**config.mk**
```make
export PLATFORM = asap7
export DESIGN_NAME = fetch_pc_gen
export DESIGN_NICKNAME = d
export VERILOG_FILES = /design/src/rtl/fetch_pkg.sv /design/src/rtl/fetch_queue.sv /design/src/rtl/fetch_pc_gen.sv
export SDC_FILE = /design/constraint.sdc
export NUM_CORES = 1
export LEC_CHECK = 0
export ABC_AREA = 0
export BUFFER_PORTS_ARGS = -buffer_cell BUFx2_ASAP7_75t_R
export CAP_MARGIN = 30
export CORE_AREA = 1.2 1.2 26.7 26.9
export CORNER = BC
export DETAILED_ROUTE_END_ITERATION = 6
export DIE_AREA = 0 0 27.9 28.1
export GPL_ROUTABILITY_DRIVEN = 0
export MAX_ROUTING_LAYER = M5
export PLACE_DENSITY = 0.77
export SLEW_MARGIN = 25
export SYNTH_ARGS = -nofsm -noshare
export SYNTH_HDL_FRONTEND = slang
export SYNTH_SLANG_ARGS = --single-unit
```
**constraint.sdc**
```tcl
# times in ps, capacitances in fF
create_clock -name clk -period 1030 [get_ports clk]
set_clock_uncertainty 20 [all_clocks]
set_input_delay 257.5 -clock clk [delete_from_list [all_inputs] [get_ports clk]]
set_output_delay 257.5 -clock clk [all_outputs]
set_load 1 [all_outputs]
```
**src/rtl/fetch_pkg.sv**
```systemverilog
// fetch_pkg: shared types and constants for the fetch-stage PC generator.
//   fetch_entry_t : one fetch-queue slot {pc, inst, pred_taken, pred_addr, filled}
//   fetch_state_t : top-level sequencing states {BOOT, RUN}
//   PC_STEP       : sequential PC increment in bytes
//   FQ_PTR        : index width of the fetch queue
// The entry struct is sized by the FETCH_* constants below, so the top's
// ADDR/INST/FQ_D parameters are expected to keep these default values.
package fetch_pkg;

  localparam int FETCH_ADDR = 32;
  localparam int FETCH_INST = 32;
  localparam int FETCH_FQ_D = 4;

  localparam int PC_STEP = FETCH_INST / 8;
  localparam int FQ_PTR  = $clog2(FETCH_FQ_D);

  typedef struct packed {
    logic [FETCH_ADDR-1:0] pc;
    logic [FETCH_INST-1:0] inst;
    logic                  pred_taken;
    logic [FETCH_ADDR-1:0] pred_addr;
    logic                  filled;
  } fetch_entry_t;

  typedef enum logic [0:0] {
    BOOT = 1'b0,
    RUN  = 1'b1
  } fetch_state_t;

  // 32-bit counter increment that sticks at all-ones.
  function automatic logic [31:0] sat_inc(input logic [31:0] v, input logic en);
    return (en && (v != 32'hFFFF_FFFF)) ? v + 32'd1 : v;
  endfunction

endpackage

```
**src/rtl/fetch_queue.sv**
```systemverilog
// fetch_queue: in-order fetch buffer pairing each issued request with its
// I-cache response.
//   clk, reset              : clock, async active-high reset
//   clear                   : drop all entries (pointers back to zero)
//   push, push_pc/taken/tgt : allocate an unfilled entry at the tail
//   fill, fill_inst         : write the oldest unfilled entry
//   pop                     : retire the head entry
//   head                    : head entry contents
//   count, unfilled         : live entries / entries still awaiting data
// Three pointers carry one extra wrap bit: rd <= fl <= wr always holds,
// so the distances give count and unfilled directly.
import fetch_pkg::*;

module fetch_queue #(
  parameter int FQ_D = FETCH_FQ_D,
  localparam int PW  = $clog2(FQ_D)
) (
  input  logic                  clk,
  input  logic                  reset,
  input  logic                  clear,
  input  logic                  push,
  input  logic [FETCH_ADDR-1:0] push_pc,
  input  logic                  push_taken,
  input  logic [FETCH_ADDR-1:0] push_tgt,
  input  logic                  fill,
  input  logic [FETCH_INST-1:0] fill_inst,
  input  logic                  pop,
  output fetch_entry_t          head,
  output logic [PW:0]           count,
  output logic [PW:0]           unfilled
);

  fetch_entry_t mem [FQ_D];
  logic [PW:0]  wr_q, fl_q, rd_q;
  logic         push_ok, fill_ok, pop_ok;

  assign count    = wr_q - rd_q;
  assign unfilled = wr_q - fl_q;
  assign head     = mem[rd_q[PW-1:0]];

  // Guards keep the pointer ordering intact even if a caller misbehaves.
  assign push_ok = push && (count != (PW+1)'(FQ_D));
  assign fill_ok = fill && (unfilled != '0);
  assign pop_ok  = pop && (count != '0) && head.filled;

  always_ff @(posedge clk or posedge reset) begin
    if (reset) begin
      wr_q <= '0;
      fl_q <= '0;
      rd_q <= '0;
      for (int i = 0; i < FQ_D; i++) mem[i] <= '0;
    end else if (clear) begin
      wr_q <= '0;
      fl_q <= '0;
      rd_q <= '0;
    end else begin
      if (push_ok) begin
        mem[wr_q[PW-1:0]] <= '{pc: push_pc, inst: '0, pred_taken: push_taken,
                               pred_addr: push_tgt, filled: 1'b0};
        wr_q <= wr_q + 1'b1;
      end
      if (fill_ok) begin
        mem[fl_q[PW-1:0]].inst   <= fill_inst;
        mem[fl_q[PW-1:0]].filled <= 1'b1;
        fl_q <= fl_q + 1'b1;
      end
      if (pop_ok) rd_q <= rd_q + 1'b1;
    end
  end

endmodule

```
**src/rtl/fetch_pc_gen.sv**
```systemverilog
// fetch_pc_gen: next-PC selection, I-cache request issue and fetch buffer.
//   clk, reset                      : clock, async active-high reset
//   btb_pc / btb_hit / btb_addr     : BTB lookup of the current fetch PC
//   redirect_ / redirect_addr       : active-low commit-side restart
//   ic_req_ / ic_addr / ic_ready    : active-low I-cache request handshake
//   ic_resp_ / ic_inst              : active-low in-order response strobe
//   fd_valid_ / fd_pc / fd_inst     : active-low decode output
//   fd_pred_taken_ / fd_pred_addr   : prediction attached to the output
//   fd_stall                        : decode backpressure
// Optional build macro FETCH_PERF_CNT_EN adds saturating counters
// perf_fetch, perf_btb_taken, perf_redirect, perf_drop.
//
// state | meaning
// BOOT  | first cycle out of reset, no request issued
// RUN   | normal fetch
import fetch_pkg::*;

module fetch_pc_gen #(
  parameter int              ADDR      = FETCH_ADDR,
  parameter int              INST      = FETCH_INST,
  parameter int              FQ_D      = FETCH_FQ_D,
  parameter logic [ADDR-1:0] RESET_VEC = '0
) (
  input  logic            clk,
  input  logic            reset,
  output logic [ADDR-1:0] btb_pc,
  input  logic            btb_hit,
  input  logic [ADDR-1:0] btb_addr,
  input  logic            redirect_,
  input  logic [ADDR-1:0] redirect_addr,
  output logic            ic_req_,
  output logic [ADDR-1:0] ic_addr,
  input  logic            ic_ready,
  input  logic            ic_resp_,
  input  logic [INST-1:0] ic_inst,
  output logic            fd_valid_,
  output logic [ADDR-1:0] fd_pc,
  output logic [INST-1:0] fd_inst,
  output logic            fd_pred_taken_,
  output logic [ADDR-1:0] fd_pred_addr,
  input  logic            fd_stall
`ifdef FETCH_PERF_CNT_EN
  ,
  output logic [31:0]     perf_fetch,
  output logic [31:0]     perf_btb_taken,
  output logic [31:0]     perf_redirect,
  output logic [31:0]     perf_drop
`endif
);

  localparam int PW = $clog2(FQ_D);

  localparam logic [0:0] ST_BOOT = 1'(BOOT);
  localparam logic [0:0] ST_RUN  = 1'(RUN);

  logic [0:0]      state_q;
  logic [ADDR-1:0] pc_q;
  logic [PW:0]     drop_q, drop_d;
  logic [PW:0]     cnt, unfilled;
  logic [PW+1:0]   occ;
  fetch_entry_t    head;

  logic            redirect, resp, resp_fill, resp_drop;
  logic            can_issue, accept, out_valid, pop;
  logic [ADDR-1:0] pred_tgt;

  assign redirect  = !redirect_;
  assign resp      = !ic_resp_;
  assign resp_drop = resp && (drop_q != '0);
  assign resp_fill = resp && (drop_q == '0);

  // Dropped-but-outstanding responses still occupy cache slots, so they
  // count against the request cap alongside live entries.
  assign occ       = {1'b0, cnt} + {1'b0, drop_q};
  assign can_issue = (state_q == ST_RUN) && (occ < (PW+2)'(FQ_D)) && !redirect;
  assign accept    = can_issue && ic_ready;
  assign pred_tgt  = btb_hit ? btb_addr : pc_q + ADDR'(PC_STEP);

  assign out_valid = (cnt != '0) && head.filled && !redirect;
  assign pop       = out_valid && !fd_stall;

  assign btb_pc  = pc_q;
  assign ic_addr = pc_q;
  assign ic_req_ = !can_issue;

  assign fd_valid_      = !out_valid;
  assign fd_pc          = out_valid ? head.pc        : '0;
  assign fd_inst        = out_valid ? head.inst      : '0;
  assign fd_pred_addr   = out_valid ? head.pred_addr : '0;
  assign fd_pred_taken_ = !(out_valid && head.pred_taken);

  // On redirect every unfilled entry becomes a response to throw away.
  // The sum never exceeds FQ_D, so modular PW+1 bit arithmetic is exact.
  always_comb begin
    drop_d = drop_q;
    if (redirect)
      drop_d = drop_q + unfilled + {{PW{1'b0}}, accept} - {{PW{1'b0}}, resp};
    else if (resp_drop)
      drop_d = drop_q - 1'b1;
  end

  always_ff @(posedge clk or posedge reset) begin
    if (reset) begin
      state_q <= ST_BOOT;
      pc_q    <= RESET_VEC;
      drop_q  <= '0;
    end else begin
      case (state_q)
        ST_BOOT: state_q <= ST_RUN;
        default: state_q <= ST_RUN;
      endcase
      drop_q <= drop_d;
      if (redirect)
        pc_q <= redirect_addr;
      else if (accept)
        pc_q <= pred_tgt;
    end
  end

  fetch_queue #(.FQ_D(FQ_D)) u_queue (
    .clk        (clk),
    .reset      (reset),
    .clear      (redirect),
    .push       (accept && !redirect),
    .push_pc    (pc_q),
    .push_taken (btb_hit),
    .push_tgt   (pred_tgt),
    .fill       (resp_fill && !redirect),
    .fill_inst  (ic_inst),
    .pop        (pop),
    .head       (head),
    .count      (cnt),
    .unfilled   (unfilled)
  );

  a_no_orphan_resp: assert property (
    @(posedge clk) disable iff (reset) resp |-> ((drop_q != '0) || (unfilled != '0)));

`ifdef FETCH_PERF_CNT_EN
  always_ff @(posedge clk or posedge reset) begin
    if (reset) begin
      perf_fetch     <= '0;
      perf_btb_taken <= '0;
      perf_redirect  <= '0;
      perf_drop      <= '0;
    end else begin
      perf_fetch     <= sat_inc(perf_fetch, accept);
      perf_btb_taken <= sat_inc(perf_btb_taken, accept && btb_hit);
      perf_redirect  <= sat_inc(perf_redirect, redirect);
      perf_drop      <= sat_inc(perf_drop, resp_drop);
    end
  end
`endif

endmodule

```
==> impl_metrics.csv, run 1 <==
group,metric,value,unit
sta,finalSetupTns,0,ps
yosys,yosys-top-cells-area,"DFFASRHQNx1 48%, NAND2x1 11%, OA21x2 10%",
drt,wl_m3,4430,µm
worst_hold_path,whs_endpoint,"u_queue.mem[127]$_DFFE_PP0P_",
sta,hold_slack,19.5,ps
drt,drt-initial-drc-count,682,
floorplanning,die_height,28.1,µm
clock_network,ctsHoldBuffers,0,
sta,max-slew-margin-rel,18.5,%
sta,drv_slew,0,
worst_setup_path,reg2reg_to,"u_queue.mem[62]$_DFFE_PP0P_",
yosys,async_reset_ff_share,100,%
worst_hold_path,hp-class,"reg -> reg",
power,power.density,4040,mW/mm²
job,maxCapViolations,0,
clock_network,cts_htree_levels,1,
yosys,ys_types,40,
yosys,netlist_area,348,µm²
final_layout,fillers,3266,
drt,drc_errors,0,
global_routing,first_global_vias,22300,
worst_setup_path,r2r_cells,9,
sta,setup_viol,0,
floorplanning,rows,94,
worst_setup_path,reg2reg_from,"u_queue.rd_q[0]$_DFFE_PP0P_",
yosys,postSynthCellCount,2438,
drt,vias,25000,
global_routing,grt_start_max_net_pins,135,
floorplanning,initial_utilization,53.8,%
worst_setup_path,required,753,ps
final_layout,diodes,0,
worst_hold_path,worst_hold_path.num_cells,1,
drt,drt-m2-wl,2720,µm
sta,fin_crit,806,ps
sta,period_share,78.2,%
clock_network,cts_buffers,23,
power,p_leak,215,nW
worst_setup_path,worstPathMaxFanout,60,
worst_setup_path,critPathKind,"reg -> out",
clock_network,worstSkewPairLatency,74,ps
yosys,synth_ff_type,"DFFASRHQNx1",
worst_setup_path,crit_path_start_kind,"register",
clock_network,cts_setup_buffers,0,
global_routing,track_usage,16.5,%
run_status,status,"complete, no violations",
floorplanning,die_area,784,µm²
floorplanning,ios,266,
clock_network,cts_resized,0,
yosys,yosysTopAreaCellShare,47.7,%
final_layout,final_common_cell,"NAND2x1",
final_layout,drive_gt1_share,33.7,%
clock_network,clockBufferDepth,3,
yosys,synth_seq_area_share,47.7,%
final_layout,fin_nets,3059,
floorplanning,coreArea,646,µm²
worst_setup_path,setup.worst_path.end_class,"output pin",
placement,dp_hpwl,5720,µm
power,power.total,0.00157,W
clock_network,numClockSinks,437,
worst_setup_path,reg2reg_slack,362,ps
worst_setup_path,cp_slowest_cell,"DFFASRHQNx1",
yosys,ys_seq_elements,437,
placement,port_buffers,265,
power,vdd_drop_max,1.83,mV
worst_setup_path,worstPathArrival,528,ps
clock_network,cts_tree,"done",
drt,dr.max_layer_used,"M5",
yosys,synth_top_cell_by_area,"DFFASRHQNx1",
drt,dr.pass1.iters,4,
drt,drt-total-wl,8510,µm
sta,worstMarginPinSlew,261,ps
final_layout,most-common-layout-cells,"446 x NAND2x1, 438 x TIEHIx1, 437 x DFFASRHQNx1",
drt,vias_per_cell,7.81,
yosys,yosys_warnings,1,
global_routing,grt_pass1_wl,12800,µm
clock_network,clk_pin_slew_worst_paths,15,ps
drt,wl_per_cell,2.66,µm
worst_setup_path,max_stage_delay,105,ps
final_layout,syn2layout_area_growth,12.2,%
worst_setup_path,crit_chain,"INVx2 -> AND2x2 -> FAx1 -> XNOR2x2 -> XOR2x2 -> OA221x2 -> BUFx3 -> OA21x2 -> BUFx2",
clock_network,cts-root-buf,"BUFx8",
drt,m4_length,1110,µm
drt,ant_nets,0,
sta,fmax,1240,MHz
sta,hold_viol_final,0,
floorplanning,die_w,27.9,µm
sta,grt_setup_unrepaired,"false",
global_routing,gr-total-overflow,0,
yosys,postSynthAreaPerCell,0.143,µm²
worst_hold_path,timing.hold.worst.start,"u_queue.mem[127]$_DFFE_PP0P_",
==> cell families after synthesis <==
logic type	after synthesis	synth area share (%)
fa+ha+maj	4	0.214
flops	437	47.7
buf+inv	564	9.28
xor+xnor	29	1.34
other cells	1	0.0126
simple gates	612	15.7
compound gates	791	25.8
==> power breakdown <==
part	leakage, nW	switching (W)	internal, W
Sequential	48.7	0.0000883	0.000593
Combinational	158	0.000191	0.000234
Clock	9.07	0.000221	0.000247
==> state kept, by name, indices dropped and copies added (netlist names) <==
signal,count
u_queue.wr_q,3
u_queue.rd_q,3
u_queue.fl_q,3
btb_pc,32
drop_q,3
state_q,1
u_queue.mem,392
==> per-stage QoR <==
stage	instances	util [%]	worst slack (ps)	area, µm²
2_1_floorplan	2875	-	335	367
3_3_place_gp	3149	58.3	225	376
3_5_place_dp	3158	58.7	221	379
4_1_cts	3197	60.1	220	388
5_1_grt	3203	60.4	205	390
6_report	3203	60.4	224	390
==> synthesized netlist by cell type, types with 4 or more instances <==
library cell	count
NAND2x1	446
DFFASRHQNx1	437
OA21x2	354
INVx1	319
BUFx2	230
OA211x2	201
AO22x1	130
AND3x1	46
AND2x2	40
AO21x1	39
AO221x1	27
XNOR2x2	25
OR2x2	19
OAI21x1	17
OR3x1	16
NOR2x1	14
OR4x1	11
BUFx3	10
OR5x1	10
AO31x2	4
AOI21x1	4
AOI22x1	4
BUFx6f	4
NAND3x1	4
XOR2x2	4
==> per-layer routing <==
metal | track usage (%) | vias up
M7 | - | -
M6 | - | 0
M5 | 2.40 | 0
M4 | 2.70 | 216
M3 | 27.4 | 2100
M2 | 29.2 | 14000
M1 | - | 8679
==> worst max path at each step <==
stage / cells after the start / to / from
after floorplan: 1 / btb_pc[0]$_DFFE_PP0P_ / reset
after global placement: 5 / fd_inst[22] / redirect_
after detailed placement: 5 / fd_inst[23] / redirect_
after CTS: 5 / fd_inst[23] / redirect_
after global routing: 9 / fd_inst[22] / u_queue.rd_q[0]$_DFFE_PP0P_
final: 9 / fd_inst[23] / u_queue.rd_q[0]$_DFFE_PP0P_
==> cell type report <==
type	instances	area, µm²	share of cell area (%)
Multi-Input combinational cell	1436	150	38.4
Tie cell	438	19.2	4.91
Clock buffer	35	9.03	2.31
Tap cell	236	6.88	1.76
Sequential cell	437	166	42.5
Timing Repair Buffer	297	25.3	6.48
Inverter	320	14.1	3.61
Clock inverter	4	0.306	0.0785
==> critical path: cells and delay by family, from the launching register on <==
kind | cells | cell delay [ps]
and+or+nand+nor | 1 | 31
DFF | 1 | 105
buffers and inverters | 3 | 125
xor gates and xnor gates | 2 | 59
AOI/OAI and AO/OA | 2 | 96
adders and majority gates | 1 | 18
Note: power is estimated with default switching activity, not from simulation.
==> run 2: changes to the inputs <==
Clock period 1030 ps to 700 ps, I/O delays scaled along.
==> impl_metrics.csv, run 2 (synthesis results as in run 1) <==
group,metric,value,unit
final_layout,largest_reg_flops,392,
clock_network,cts_setup_buffers,0,
power,power.density,5930,mW/mm²
drt,drt-total-wl,8710,µm
floorplanning,die_area,784,µm²
clock_network,clockBufferDepth,3,
sta,hold_viol_final,0,
worst_setup_path,cp.depth,7,
worst_setup_path,reg2reg_slack,150,ps
final_layout,drive_gt1_share,33.8,%
sta,drv_slew,0,
drt,vias_per_cell,7.87,
sta,fin_crit,687,ps
worst_setup_path,max_stage_delay,78,ps
worst_setup_path,path_buf_inv,4,
drt,wl_per_cell,2.71,µm
sta,grt_setup_unrepaired,"false",
worst_setup_path,setup.worst_path.end_class,"output pin",
worst_setup_path,crit_chain,"BUFx6f -> BUFx16f -> BUFx3 -> NAND2x1 -> OA211x2 -> OA21x2 -> BUFx2",
final_layout,most-common-layout-cells,"446 x NAND2x1, 438 x TIEHIx1, 437 x DFFASRHQNx1",
power,p_leak,212,nW
global_routing,first_global_vias,22600,
clock_network,ctsHoldBuffers,0,
clock_network,clk_pin_slew_worst_paths,15,ps
final_layout,diodes,0,
clock_network,cts_resized,0,
sta,worstMarginPinSlew,214,ps
worst_setup_path,worstPathMaxFanout,75,
global_routing,grt_pass1_wl,13100,µm
sta,setup_viol,0,
floorplanning,ios,266,
sta,setup_ws,12.7,ps
global_routing,track_usage,16.9,%
worst_setup_path,cp_slowest_cell,"BUFx3",
final_layout,syn2layout_area_growth,11.9,%
floorplanning,initial_utilization,53.8,%
final_layout,post-route-util,60.2,%
drt,vias,25300,
worst_setup_path,required,505,ps
run_status,status,"complete, no violations",
final_layout,final_common_cell,"NAND2x1",
floorplanning,coreArea,646,µm²
clock_network,numClockSinks,437,
worst_setup_path,crit_start,"u_queue.rd_q[1]$_DFFE_PP0P_",
sta,period_share,98.2,%
clock_network,cts-root-buf,"BUFx8",
power,power.total,0.00231,W
drt,drc_errors,0,
placement,dp_hpwl,5730,µm
final_layout,regMostFlops,"u_queue.mem",
placement,dp_cells,3163,
job,maxCapViolations,0,
worst_setup_path,cp_top_family,"buffers and inverters",
clock_network,worstSkewPairLatency,75,ps
drt,ant_nets,0,
clock_network,cts_buffers,23,
worst_setup_path,endpoint,"fd_pred_addr[11]",
sta,finalSetupTns,0,ps
floorplanning,rows,94,
floorplanning,die_height,28.1,µm
global_routing,gr-total-overflow,0,
worst_setup_path,reg2reg_to,"u_queue.mem[207]$_DFFE_PP0P_",
worst_setup_path,worstPathArrival,492,ps
clock_network,cts_tree,"done",
placement,pre_cts_slack,133,ps
worst_setup_path,critPathKind,"reg -> out",
worst_hold_path,hp-class,"reg -> reg",
final_layout,fillers,3301,
worst_setup_path,crit_path_start_kind,"register",
clock_network,cts_htree_levels,1,
drt,drt-initial-drc-count,794,
final_layout,stdcell_count,3208,
worst_setup_path,reg2reg_from,"u_queue.rd_q[0]$_DFFE_PP0P_",
sta,max-slew-margin-rel,33.2,%
sta,fmax,1450,MHz
final_layout,fin_nets,3061,
floorplanning,die_w,27.9,µm
global_routing,grt_start_max_net_pins,134,
drt,dr.pass1.iters,4,
worst_setup_path,r2r_cells,10,
placement,port_buffers,265,
power,vdd_drop_max,2.97,mV
-- run 2: cell count changes in the layout (fill, tap and decap cells not counted), moves of 2 or more --
cell,before,now
BUFx16f,31,23
INVx5,0,3
BUFx6f,4,11
BUFx12,5,3
INVx4,1,3
BUFx10,3,0
BUFx3,14,20
BUFx8,7,4
-- run 2: cell type report --
cell class / instances / area, µm² / area share, %
sequential: 437 / 166 / 42.6
multi-input combinational: 1436 / 150 / 38.5
timing repair buffer: 299 / 23.6 / 6.08
tie: 438 / 19.2 / 4.93
inverter: 320 / 14.1 / 3.63
clock buffer: 29 / 7.96 / 2.05
tap: 236 / 6.88 / 1.77
clock inverter: 13 / 1.65 / 0.424
-- run 2: how the worst min path moves through the flow --
| stage | start | depth (start not counted) | slack, ps | to |
|---|---|---|---|---|
| 2_1_floorplan | u_queue.mem[127]$_DFFE_PP0P_ | 1 | 17 | u_queue.mem[127]$_DFFE_PP0P_ |
| 3_3_place_gp | u_queue.mem[127]$_DFFE_PP0P_ | 1 | 18 | u_queue.mem[127]$_DFFE_PP0P_ |
| 3_5_place_dp | u_queue.mem[29]$_DFFE_PP0P_ | 1 | 18 | u_queue.mem[29]$_DFFE_PP0P_ |
| 4_1_cts | u_queue.mem[29]$_DFFE_PP0P_ | 1 | 19 | u_queue.mem[29]$_DFFE_PP0P_ |
| 5_1_grt | u_queue.mem[225]$_DFFE_PP0P_ | 1 | 20 | u_queue.mem[225]$_DFFE_PP0P_ |
| 6_report | u_queue.mem[29]$_DFFE_PP0P_ | 1 | 19 | u_queue.mem[29]$_DFFE_PP0P_ |
-- run 2: where the power goes --
group	switching (W)	leakage [nW]	internal (W)	total [W]
combinational	0.000279	154	0.000340	0.000619
clock	0.000348	8.90	0.000335	0.000683
sequential	0.000132	48.7	0.000872	0.00100
total	0.000759	212	0.00155	0.00231
-- run 2: layer usage --
layer  wire, µm  up-vias  share of wire [%]  GRT usage, %
M7            0        -                  0             -
M4         1150      236                 13          2.99
M6            0        0                  0             -
M2         2750    14200                 32          29.6
M3         4530     2148                 52          28.1
M5          267        0                3.1          2.63
M1            -     8686                  -             -
-- run 2: per-stage QoR --
| stage | instance area [µm²] | hold slack (ps) |
|---|---|---|
| after detailed placement | 378 | 18.5 |
| after global routing | 389 | 19.9 |
| final | 389 | 18.7 |
| after global placement | 378 | 18.3 |
| after CTS | 388 | 18.6 |
| after floorplan | 367 | 17.2 |
==> run 3: changes to the inputs <==
Settings changed: CORE_AREA 1.2 1.2 26.7 26.9 to 1.2 1.2 26.5 26.7, CTS_BUF_LIST set to BUFx4_ASAP7_75t_R BUFx8_ASAP7_75t_R, DIE_AREA 0 0 27.9 28.1 to 0 0 27.7 27.9, PLACE_DENSITY 0.77 to 0.78.
==> impl_metrics.csv, run 3 (synthesis results as in run 1) <==
group,metric,value,unit
clock_network,ctsHoldBuffers,0,
final_layout,diodes,0,
global_routing,grt_pass1_wl,12900,µm
sta,grt_setup_unrepaired,"false",
worst_setup_path,setup.worst_path.end_class,"output pin",
sta,fmax,1560,MHz
job,maxCapViolations,0,
clock_network,worstSkewPairLatency,70,ps
worst_setup_path,cp_slowest_cell,"DFFASRHQNx1",
drt,drt-total-wl,8570,µm
final_layout,fin_nets,3087,
worst_setup_path,max_stage_delay,97,ps
power,power.internal,0.00170,W
worst_setup_path,critPathKind,"reg -> out",
clock_network,cts_htree_levels,2,
power,p_seq_share,41.2,%
floorplanning,die_w,27.7,µm
final_layout,regMostFlops,"u_queue.mem",
drt,wl_m3,4310,µm
sta,finalSetupTns,0,ps
worst_setup_path,required,505,ps
final_layout,largest_reg_flops,392,
final_layout,final_common_cell,"NAND2x1",
final_layout,multi_input_area,150,µm²
drt,dr.pass1.iters,4,
sta,max-slew-margin-rel,38.5,%
floorplanning,die_area,773,µm²
placement,dp_hpwl,5560,µm
power,p_clk_share,33.8,%
final_layout,ff_latch_area,166,µm²
power,p_sw,0.000742,W
floorplanning,coreArea,633,µm²
drt,ant_nets,0,
global_routing,gr-total-overflow,0,
placement,placed_area,379,µm²
worst_hold_path,worst_hold_path.num_cells,1,
final_layout,drive_gt1_share,34.9,%
power,power.density,6210,mW/mm²
drt,vias,25300,
power,vdd_drop_max,2.01,mV
final_layout,most-common-layout-cells,"446 x NAND2x1, 438 x TIEHIx1, 437 x DFFASRHQNx1",
clock_network,clk_pin_slew_worst_paths,12,ps
final_layout,syn2layout_area_growth,13.0,%
final_layout,post-route-util,62.0,%
worst_setup_path,reg2reg_slack,198,ps
clock_network,cts_tree,"done",
sta,period_share,91.3,%
worst_setup_path,crit_chain,"INVx1 -> FAx1 -> XNOR2x2 -> XOR2x2 -> OA221x2 -> BUFx6f -> OA21x2 -> BUFx2",
worst_hold_path,timing.hold.worst.start,"u_queue.mem[29]$_DFFE_PP0P_",
global_routing,first_global_vias,22900,
sta,drv_slew,0,
sta,fin_crit,639,ps
clock_network,cts-root-buf,"BUFx8",
clock_network,numClockSinks,437,
global_routing,grt_start_max_net_pins,109,
worst_hold_path,whs_endpoint,"u_queue.mem[29]$_DFFE_PP0P_",
power,p_leak,214,nW
worst_setup_path,reg2reg_from,"u_queue.rd_q[1]$_DFFE_PP0P_",
drt,drc_errors,0,
final_layout,fillers,3151,
placement,port_buffers,265,
clock_network,cts_setup_buffers,0,
floorplanning,die_height,27.9,µm
floorplanning,initial_utilization,54.9,%
floorplanning,rows,93,
drt,drt-m2-wl,2750,µm
sta,setup_viol,0,
drt,vias_per_cell,7.77,
worst_setup_path,r2r_cells,14,
drt,drt-initial-drc-count,886,
worst_setup_path,reg2reg_to,"drop_q[2]$_DFFE_PP0P_",
power,p_sw_share,30.4,%
global_routing,track_usage,17.1,%
sta,hold_viol_final,0,
clock_network,clockBufferDepth,3,
final_layout,design_area,393,µm²
worst_hold_path,hp-class,"reg -> reg",
power,combPwrFrac,25.0,%
floorplanning,ios,266,
clock_network,cts_buffers,50,
worst_setup_path,worstPathMaxFanout,41,
clock_network,cts_resized,0,
drt,m4_length,1160,µm
drt,wl_per_cell,2.63,µm
run_status,status,"complete, no violations",
worst_setup_path,crit_path_start_kind,"register",
sta,worstMarginPinSlew,197,ps
worst_setup_path,worstPathArrival,444,ps
## run 3: how the worst max path moves through the flow
stage                                      startpoint                     to
after floorplan                                 reset  btb_pc[0]$_DFFE_PP0P_
after global placement    u_queue.rd_q[1]$_DFFE_PP0P_              fd_pc[14]
after detailed placement  u_queue.rd_q[1]$_DFFE_PP0P_              fd_pc[15]
after CTS                 u_queue.rd_q[1]$_DFFE_PP0P_              fd_pc[14]
after global routing      u_queue.rd_q[1]$_DFFE_PP0P_               fd_pc[2]
final                     u_queue.rd_q[1]$_DFFE_PP0P_              fd_pc[14]
## run 3: power by group through the flow
stage                     clock [W]  sequential (W)  combinational (W)
after floorplan                   0         0.00100           0.000543
after global placement            0         0.00102           0.000596
after detailed placement          0         0.00102           0.000601
after CTS                  0.000827         0.00100           0.000605
after global routing       0.000858         0.00101           0.000636
final                      0.000825         0.00101           0.000609
## run 3: stage by stage
stage / total power [W] / worst slack (ps) / std cells / hold WS [ps]
4_1_cts: 0.00244 / 68.1 / 3253 / 18.7
3_3_place_gp: 0.00161 / 147 / 3160 / 18.3
3_5_place_dp: 0.00162 / 143 / 3161 / 18.5
5_1_grt: 0.00251 / 48.0 / 3254 / 20.2
2_1_floorplan: 0.00154 / 88.0 / 2875 / 17.2
6_report: 0.00244 / 61.0 / 3254 / 18.6
## run 3: area by class of cell
class	instances	share of cell area (%)
clock buffers	83	3.38
repair buffers	298	5.97
clock inverters	9	0.149
inverters	320	3.59
well taps	233	1.73
tie cells	438	4.88
multi-input cells	1436	38.1
flip-flops and latches	437	42.2
## run 3: worst max-delay path: cells and delay by family (launching register included)
family	cells	cell delay, ps
adder cells (fa/ha/maj)	1	26
flip-flops	1	97
AO/OA/AOI/OAI	2	89
XOR/XNOR	2	53
buffers and inverters	3	73
## run 3: layer usage
| metal | track usage, % | vias up | part of all wire, % |
|---|---|---|---|
| M7 | - | - | 0 |
| M6 | - | 0 | 0 |
| M5 | 3.35 | 0 | 4.1 |
| M4 | 3.07 | 267 | 14 |
| M3 | 27.9 | 2199 | 50 |
| M2 | 30.0 | 14100 | 32 |
| M1 | - | 8761 | - |
